<file path="src/rtl/cpu_types_pkg.sv">
// Shared CPU memory-interface types: data word, RAM port status and responder FSM encodings.
// Latency: n/a (types only).
// Backpressure: n/a (types only).
package cpu_types_pkg;

    typedef logic [31:0] word_t;

    // Status reported by the RAM model on its single port.
    typedef enum logic [1:0] {
        FREE   = 2'd0,
        BUSY   = 2'd1,
        ACCESS = 2'd2,
        ERROR  = 2'd3
    } ramstate_t;

    // Responder FSM: idle, one access state per requester, one hit state per requester.
    typedef enum logic [2:0] {
        IDLE  = 3'd0,
        IACC  = 3'd1,
        DACC  = 3'd2,
        IDONE = 3'd3,
        DDONE = 3'd4
    } memresp_state_t;

    // Which requester completed the most recent successful access.
    typedef enum logic {
        INSTR = 1'b0,
        DATA  = 1'b1
    } grant_t;

endpackage

</file>
<file path="src/rtl/memory_responder.sv">
// Serialises instruction and data requests onto one RAM port and answers with ihit/dhit pulses.
// Latency: request sampled in IDLE, strobes next cycle, hit the cycle after RAM reports ACCESS (min 2).
// Backpressure: requests are held by the requester until hit; RAM stalls via BUSY/FREE, bounded by TIMEOUT.
module memory_responder
    import cpu_types_pkg::*;
#(
    parameter int TIMEOUT = 255
) (
    input  logic      CLK,
    input  logic      nRST,
    input  logic      imemREN,
    input  word_t     imemaddr,
    input  logic      dmemREN,
    input  logic      dmemWEN,
    input  word_t     dmemaddr,
    input  word_t     dmemstore,
    output logic      ihit,
    output logic      dhit,
    output word_t     imemload,
    output word_t     dmemload,
    output logic      memerr,
    output logic      ramREN,
    output logic      ramWEN,
    output word_t     ramaddr,
    output word_t     ramstore,
    input  word_t     ramload,
    input  ramstate_t ramstate
);

    localparam int CW = $clog2(TIMEOUT + 1);

    memresp_state_t state, state_nxt;
    grant_t         last_grant;
    word_t          addr_q;
    word_t          store_q;
    logic           wr_q;
    logic [CW-1:0]  cnt;

    logic grant_i;
    logic grant_d;
    logic acc_ok;
    logic acc_err;
    logic req_held;
    logic timed_out;

    // The counter holds the number of access cycles already completed, so the
    // TIMEOUT-th access cycle is the one that sees cnt == TIMEOUT-1.
    assign timed_out = (cnt == CW'(TIMEOUT - 1));

    // State register; async reset drops the FSM (and so the RAM strobes) at once.
    always_ff @(posedge CLK or negedge nRST) begin
        if (!nRST) begin
            state <= IDLE;
        end else begin
            state <= state_nxt;
        end
    end

    // Next-state and per-cycle event decode (grant, completion, error/timeout).
    always_comb begin
        state_nxt = state;
        grant_i   = 1'b0;
        grant_d   = 1'b0;
        acc_ok    = 1'b0;
        acc_err   = 1'b0;
        req_held  = 1'b0;
        case (state)
            IDLE: begin
                // Data normally wins; instruction wins right after a data access so neither starves.
                if ((dmemREN || dmemWEN) && !(last_grant == DATA && imemREN)) begin
                    grant_d   = 1'b1;
                    state_nxt = DACC;
                end else if (imemREN) begin
                    grant_i   = 1'b1;
                    state_nxt = IACC;
                end
            end
            IACC, DACC: begin
                if (state == IACC) begin
                    req_held = imemREN;
                end else begin
                    req_held = wr_q ? dmemWEN : dmemREN;
                end
                // An abandoned request is dropped silently, even if the RAM finishes this cycle.
                if (!req_held) begin
                    state_nxt = IDLE;
                end else if (ramstate == ACCESS) begin
                    acc_ok    = 1'b1;
                    state_nxt = (state == IACC) ? IDONE : DDONE;
                end else if (ramstate == ERROR || timed_out) begin
                    acc_err   = 1'b1;
                    state_nxt = IDLE;
                end
            end
            IDONE, DDONE: begin
                // One cycle for the requester to drop or replace its request before re-arbitration.
                state_nxt = IDLE;
            end
            default: begin
                state_nxt = IDLE;
            end
        endcase
    end

    // Latched request, timeout counter, load data, fairness memory and error pulse.
    always_ff @(posedge CLK or negedge nRST) begin
        if (!nRST) begin
            addr_q     <= '0;
            store_q    <= '0;
            wr_q       <= 1'b0;
            cnt        <= '0;
            imemload   <= '0;
            dmemload   <= '0;
            last_grant <= INSTR;
            memerr     <= 1'b0;
        end else begin
            memerr <= acc_err;
            if (grant_i) begin
                addr_q <= imemaddr;
            end
            if (grant_d) begin
                addr_q  <= dmemaddr;
                store_q <= dmemstore;
                wr_q    <= dmemWEN;
            end
            if (grant_i || grant_d) begin
                cnt <= '0;
            end else if (state == IACC || state == DACC) begin
                cnt <= cnt + CW'(1);
            end
            if (acc_ok) begin
                if (state == IACC) begin
                    imemload   <= ramload;
                    last_grant <= INSTR;
                end else begin
                    if (!wr_q) begin
                        dmemload <= ramload;
                    end
                    last_grant <= DATA;
                end
            end
        end
    end

    // Moore outputs decoded from state and the latched access kind.
    always_comb begin
        ihit     = (state == IDONE);
        dhit     = (state == DDONE);
        ramREN   = (state == IACC) || (state == DACC && !wr_q);
        ramWEN   = (state == DACC) && wr_q;
        ramaddr  = addr_q;
        ramstore = store_q;
    end

endmodule

</file>
<file path="config.mk">
export PLATFORM = asap7
export DESIGN_NAME = memory_responder
export DESIGN_NICKNAME = d
export VERILOG_FILES = /design/src/rtl/cpu_types_pkg.sv /design/src/rtl/memory_responder.sv
export SDC_FILE = /design/constraint.sdc
export NUM_CORES = 1
export LEC_CHECK = 0
export BUFFER_PORTS_ARGS = -buffer_cell BUFx2_ASAP7_75t_R
export CAP_MARGIN = 20
export CORE_MARGIN = 0.75
export CORE_UTILIZATION = 52
export CORNER = BC
export CTS_CLUSTER_DIAMETER = 8
export CTS_CLUSTER_SIZE = 16
export DETAILED_ROUTE_END_ITERATION = 7
export GPL_TIMING_DRIVEN = 0
export PLACE_DENSITY = 0.88
export SETUP_SLACK_MARGIN = 15.0
export SLEW_MARGIN = 15
export SYNTH_ARGS = -nofsm -noshare
export SYNTH_HDL_FRONTEND = slang
export SYNTH_SLANG_ARGS = --single-unit
</file>
<file path="constraint.sdc">
# times in ps, capacitances in fF
create_clock -name CLK -period 234 [get_ports CLK]
set_clock_uncertainty 5 [all_clocks]
set_input_delay 11.7 -clock CLK [delete_from_list [all_inputs] [get_ports CLK]]
set_output_delay 11.7 -clock CLK [all_outputs]
set_load 0.5 [all_outputs]
</file>
==> results of run 1 <==
[timing repair]
item                                    4_1_cts  5_1_grt
endpoints found under the setup margin       18      102
setup buffers                                 0       19
gates cloned                                  0        4
resized for setup                             1       43
hold endpoints to repair                    201       77
pin swaps                                     0       18
hold buffers                                250      212
[layer usage]
layer	vias to the layer above	track usage, %	routed length (um)
M6	0	0	0
M1	3832	-	-
M3	1739	36.27	2121
M4	264	7.344	777
M7	-	0	0
M5	0	3.738	202
M2	5833	32.05	1085
[metrics by stage]
stage | setup WS (ps) | hold WS [ps]
floorplan | 25.25 | -10.20
global placement | 19.72 | 21.42
detailed placement | 15.39 | 21.04
CTS | 13.44 | -28.67
global route | 3.993 | 0.08225
finish | 6.687 | 3.339
[kinds of logic after synthesis]
family                 count (synthesis)  share of synthesized area (%)
AND/OR/NAND/NOR                      174                          15.62
XOR/XNOR                               3                         0.4878
AO/OA/AOI/OAI                        173                          17.56
other                                  1                        0.04435
buffers and inverters                208                          11.71
flip-flops                           142                          54.58
[cell usage after synthesis (all sizes together)]
master and count:
INV 172, AOI21 32, OR2 2, NOR2 66
BUF 36, OR3 8, NAND2 39, XNOR2 1
AND5 1, XOR2 2, OR4 3, OA21 1
DFFASRHQN 142, AND3 14, AND4 2, AND2 39
OAI21 4, OA211 34, AO21 102, TIEHI 1
[worst min-delay path: stages]
cell     delay, ps
BUFx2           11
BUFx2           13
BUFx2           13
NAND2x1          8
OA211x2         18
AOI21x1          6
[sequential cells by signal (all words and copies together) (netlist names)]
| signal | count |
|---|---|
| dmemload | 32 |
| imemload | 32 |
| ramaddr | 32 |
| ramstore | 32 |
| cnt | 8 |
| state | 3 |
| last_grant | 1 |
| memerr | 1 |
| wr_q | 1 |
[cell type report]
| type | count | area (um^2) |
|---|---|---|
| inverters | 172 | 7.582 |
| well taps | 100 | 2.916 |
| multi-input cells | 350 | 33.61 |
| clock buffers | 23 | 4.272 |
| clock inverters | 8 | 0.6707 |
| repair buffers | 754 | 56.54 |
| plain buffers | 36 | 5.045 |
| flip-flops and latches | 142 | 53.83 |
| fillers | 461 | 14.49 |
| tie cells | 142 | 6.211 |
[power by group through the flow]
stage	clock, W	sequential (W)	combinational (W)
after global routing	0.000930	0.00191	0.00275
after floorplan	0	0.00182	0.00144
after global placement	0	0.00186	0.00210
after detailed placement	0	0.00186	0.00214
final	0.000909	0.00190	0.00269
after CTS	0.000891	0.00185	0.00224
[how the worst max path moves through the flow]
stage	from	end	cells past startpoint
finish	state[1]$_DFFE_PN0P_	cnt[6]$_DFFE_PN0P_	7
global route	state[1]$_DFFE_PN0P_	ramstore[26]$_DFFE_PN0P_	8
CTS	state[0]$_DFFE_PN0P_	cnt[6]$_DFFE_PN0P_	6
detailed placement	state[0]$_DFFE_PN0P_	imemload[28]$_DFFE_PN0P_	6
global placement	state[1]$_DFFE_PN0P_	ramaddr[20]$_DFFE_PN0P_	7
floorplan	state[0]$_DFFE_PN0P_	cnt[6]$_DFFE_PN0P_	6
==> run_results.csv, run 1 <==
group,metric,value,unit
outcome,status,"complete, no violations",
clocking,clock_tree.root_cell,"BUFx4",
finish,utilization,92.17,%
clocking,cts-buffers-inserted,17,
critical_path,r2r_end,"cnt[6]$_DFFE_PN0P_",
power_and_ir_drop,comb_power_share,48.9,%
power_and_ir_drop,totalPowerFinal,0.005503,W
clocking,cts.path.max_buffers,2,
critical_path,worst_path_max_delay_cell,"DFFASRHQNx1",
min_path,timing.hold.worst_endpoint,"ramaddr[14]$_DFFE_PN0P_",
synth,synth.cell_area,98.63,um^2
critical_path,timing.critical_path.arrival,273,ps
route,detailroute.via_count,11670,
timing,maxSlewViolCount,0,
critical_path,timing.reg2reg.worst_path_depth,7,
route,routedWlPerCell,2.424,um
min_path,worstHoldStart,"dmemaddr[14]",
floorplanning,die-width,15.27,um
power_and_ir_drop,leakagePower,87.72,nW
synth,netlist.top_cell.by_area,"DFFASRHQNx1",
critical_path,timing.critical_path.slowest_cell_delay,54,ps
placed_design,dp_hpwl,1750,um
finish,final_area,170.7,um^2
critical_path,startpoint_type,"flop",
power_and_ir_drop,power_report.internal_total,0.003495,W
floorplanning,dieArea,233.2,um^2
clocking,clock_transition_at_the_registers_of_the_reported_paths,12,ps
route,detail_route.drc_violations,0,
critical_path,worstPathRequired,279,ps
power_and_ir_drop,pwr_density_cell,32240,mW/mm^2
grt,grt_pass1_wl,4703,um
placed_design,placedCellCount,1211,
synth,synth.lib_cells_used.distinct,28,
finish,syn_to_final_growth,73.04,%
timing,finalHoldViolations,0,
floorplanning,io_pins,268,
clocking,cts_tree,"built",
min_path,timing.hold.worst.class,"in -> reg",
timing,maxSlewHeadroom,48.47,%
power_and_ir_drop,sw_frac_of_total,36.48,%
timing,worst_slew_pin_slew,164.9,ps
power_and_ir_drop,power.switching,0.002008,W
floorplanning,die_h,15.27,um
job,max_cap_violations,0,
placed_design,io_buffer_count,267,
timing,setup_viol,0,
floorplanning,core,185.2,um^2
synth,synthDominantCellAreaShare,54.58,%
clocking,htree_levels,4,
route,post_drt_via_cell_ratio,6.756,
route,final_antenna_net_count,0,
power_and_ir_drop,max-vdd-ir-drop,10.02,mV
finish,share_of_cells_above_drive_strength_1,56.30,%
finish,insertedDiodeCount,0,
timing,min_period,227.3,ps
synth,post_synth_inst_count,701,
synth,synth.yosys.warnings,1,
finish,finalNetCount,1750,
power_and_ir_drop,share_seq_of_total_power,34.6,%
finish,mostFrequentLayoutCells,"BUFx2 (739), INVx1 (169), DFFASRHQNx1 (142), TIEHIx1 (142), AO21x1 (93)",
min_path,whs_path_depth,6,
clocking,clock_sink_count,142,
critical_path,critPathCaptureType,"flop",
clocking,worst_skew_pair.late_latency,62,ps
timing,grt_setup_unrepaired,"true",
synth,syn_avg_cell_area,0.1407,um^2
placed_design,placed_area,127.9,um^2
route,drt_first_iter_violations,312,
synth,yosysSeqAreaShare,54.58,%
timing,fin_setup_tns,0,ps
grt,residual_overflow_from_global_routing,0,
timing,fmaxAchievable,4399,MHz
placed_design,globalplace.congestion,0.5590,
grt,maximum_number_of_pins_on_one_net_before_global_route_repair,63,
floorplanning,placementRows,50,
timing,timing.final.crit_share,97.14,%
critical_path,path_buf_inv,2,
critical_path,path_cells,"BUFx3, XNOR2x2, OR4x1, BUFx3, OR3x1, XOR2x2, AND2x4",
route,drt-pass1-iter-count,4,
grt,gr-usage-all-layers,16.27,%
power_and_ir_drop,clkPwrFrac,16.5,%
critical_path,critPathKind,"reg -> reg",
critical_path,critical_path.most_common_cell,"BUFx3",
finish,layout_commonest_cell,"BUFx2",
critical_path,r2r_setup_slack,7,ps
grt,grt_pass1_vias,9116,
floorplanning,floorplan.initialDensity,53.27,%
finish,post_layout_nonfiller_instances,1727,
route,routed_wire_length,4186,um
critical_path,critical_path.top_delay_family,"simple AND/OR/NAND/NOR gates",
critical_path,critical_path.reg2reg.startpoint,"state[1]$_DFFE_PN0P_",
synth,ys_seq_elements,142,
critical_path,crit_path_max_fanout,5,
synth,netlist_top_cells_area,"DFFASRHQNx1 (55%), AO21x1 (8.2%), INVx1 (7.5%)",
No activity file was read; power rests on OpenSTA's default activity.
==> run 2, diff against run 1 <==
--- a/config.mk
+++ b/config.mk
@@ -15,7 +15,7 @@
 export DETAILED_ROUTE_END_ITERATION = 7
 export GPL_TIMING_DRIVEN = 0
 export PLACE_DENSITY = 0.88
-export SETUP_SLACK_MARGIN = 15.0
+export SETUP_SLACK_MARGIN = 40.0
 export SLEW_MARGIN = 15
 export SYNTH_ARGS = -nofsm -noshare
 export SYNTH_HDL_FRONTEND = slang
==> run 2 against run 1 <==
Via count rose by 4.6%. Maximum frequency rose by 0.79%. Die area did not move. Sequential power rose by 4%. Non-clock buffer count rose by 13. Combinational power rose by 12%. Sequential cell count did not move. Power rose by 7.5%. Count of clock-buffer cells in the layout fell by 2. Utilization rose by 4.0 points. Sequential share of layout area fell by 1.3 points.
==> run_results.csv, run 2 (synthesized netlist as in run 1, its figures left out) <==
group,metric,value,unit
finish,syn_to_final_growth,80.58,%
power_and_ir_drop,comb_power_share,50.6,%
clocking,cts-buffers-inserted,17,
placed_design,dp_hpwl,1730,um
critical_path,critPathKind,"reg -> reg",
timing,worst_slew_pin_slew,220.1,ps
power_and_ir_drop,power.switching,0.002239,W
power_and_ir_drop,clkPwrFrac,16.1,%
route,routed_wire_length,4553,um
clocking,clock_tree.root_cell,"BUFx4",
finish,share_of_cells_above_drive_strength_1,59.99,%
floorplanning,die_h,15.27,um
power_and_ir_drop,share_seq_of_total_power,33.3,%
floorplanning,die-width,15.27,um
timing,fmaxAchievable,4434,MHz
clocking,cts.path.max_buffers,2,
placed_design,globalplace.congestion,0.5735,
clocking,clock_sink_count,142,
finish,finalNetCount,1764,
floorplanning,floorplan.initialDensity,53.27,%
floorplanning,io_pins,268,
power_and_ir_drop,power_report.internal_total,0.003679,W
clocking,cts_tree,"built",
timing,maxSlewHeadroom,31.22,%
critical_path,timing.critical_path.arrival,266,ps
power_and_ir_drop,sw_frac_of_total,37.84,%
grt,grt_pass1_wl,4715,um
route,drt-pass1-iter-count,6,
route,post_drt_via_cell_ratio,7.008,
min_path,worstHoldStart,"ramstate[1]",
power_and_ir_drop,leakagePower,96.75,nW
clocking,htree_levels,4,
floorplanning,dieArea,233.2,um^2
grt,residual_overflow_from_global_routing,0,
critical_path,crit_path_max_fanout,10,
critical_path,startpoint_type,"flop",
timing,min_period,225.5,ps
finish,utilization,96.19,%
timing,setup_viol,0,
timing,timing.final.crit_share,96.38,%
grt,grt_pass1_vias,9329,
job,max_cap_violations,0,
timing,fin_setup_tns,0,ps
critical_path,critPathCaptureType,"flop",
clocking,clock_transition_at_the_registers_of_the_reported_paths,13,ps
critical_path,critical_path.reg2reg.startpoint,"state[0]$_DFFE_PN0P_",
power_and_ir_drop,max-vdd-ir-drop,11.87,mV
timing,maxSlewViolCount,0,
floorplanning,placementRows,50,
timing,grt_setup_unrepaired,"true",
finish,insertedDiodeCount,0,
timing,finalHoldViolations,0,
critical_path,critical_path.startpoint,"state[0]$_DFFE_PN0P_",
route,routedWlPerCell,2.614,um
placed_design,io_buffer_count,267,
clocking,worst_skew_pair.late_latency,62,ps
finish,fillCellCount,328,
grt,gr-usage-all-layers,16.14,%
route,drt_first_iter_violations,323,
route,final_antenna_net_count,0,
route,detail_route.drc_violations,0,
critical_path,worstPathRequired,275,ps
floorplanning,core,185.2,um^2
finish,layout_commonest_cell,"BUFx2",
grt,maximum_number_of_pins_on_one_net_before_global_route_repair,60,
outcome,status,"complete, no violations",
power_and_ir_drop,pwr_density_cell,33230,mW/mm^2
route,detailroute.via_count,12210,
finish,mostFrequentLayoutCells,"BUFx2 (731), INVx1 (169), DFFASRHQNx1 (142), TIEHIx1 (142), AO21x1 (93)",
min_path,timing.hold.worst.class,"in -> reg",
[run 2: path summary, 6_finish.rpt]
path                       slack, ps  depth (start not counted)                      end
max                                8                          8  ramaddr[25]$_DFFE_PN0P_
min                                3                          5  imemload[1]$_DFFE_PN0P_
max reg2reg                        8                          8  ramaddr[25]$_DFFE_PN0P_
min reg2reg                       35                          1   ramaddr[8]$_DFFE_PN0P_
max in group asynchronous        137                          5  ramaddr[31]$_DFFE_PN0P_
min in group asynchronous          6                          6  dmemload[2]$_DFFE_PN0P_
[run 2: worst max-delay path, stage by stage, from the launching register on]
cell	delay (ps)
DFFASRHQNx1	43
BUFx6f	17
AND3x4	20
OA211x2	28
BUFx6f	17
BUFx12f	19
BUFx12f	15
OA211x2	25
AOI21x1	12
[run 2: repair_timing]
| item | in CTS | in global routing |
|---|---|---|
| endpoints found under the hold margin | 193 | 76 |
| pin swaps | 3 | 13 |
| gates cloned | 5 | 9 |
| setup buffers | 17 | 7 |
| endpoints found under the setup margin | 134 | 139 |
| hold buffers | 254 | 207 |
| gates resized for setup | 42 | 99 |
[run 2: cell type report]
class                   instances  area (um^2)  share of cell area (%)
repair buffers                767        59.08                   33.17
flip-flops and latches        142        53.83                   30.22
multi-input cells             351        37.02                   20.78
inverters                     172        7.596                   4.265
plain buffers                  36        6.371                   3.577
tie cells                     142        6.211                   3.487
clock buffers                  21        4.141                   2.325
well taps                     100        2.916                   1.637
clock inverters                11       0.9477                  0.5321
[run 2: power by group through the flow]
| stage | clock network (W) | logic (W) | registers [W] |
|---|---|---|---|
| after CTS | 0.000916 | 0.00244 | 0.00184 |
| after global routing | 0.000962 | 0.00305 | 0.00197 |
| after global placement | 0 | 0.00215 | 0.00186 |
| final | 0.000950 | 0.00300 | 0.00197 |
| after floorplan | 0 | 0.00149 | 0.00182 |
| after detailed placement | 0 | 0.00218 | 0.00186 |
[run 2: layer usage]
metal	GRT usage, %	up-vias	share of wire, %	wire [um]
M7	0	-	0	0
M6	0	0	0.044	2
M5	4.349	6	5.3	243
M4	6.913	266	20	896
M3	34.53	1906	50	2287
M2	33.31	6167	25	1123
M1	-	3863	-	-
[run 2: metrics by stage]
step	instance area [um^2]	worst slack, ps	hold WS [ps]	cells	total power [W]
after floorplan	105.8	27.39	-10.20	842	0.003311
after global placement	128.2	15.61	21.42	1209	0.004013
after detailed placement	128.9	16.58	21.54	1211	0.004048
after CTS	156.5	20.46	-30.21	1519	0.005196
after global routing	178.1	6.054	0.5504	1742	0.005986
final	178.1	8.466	2.794	1742	0.005918
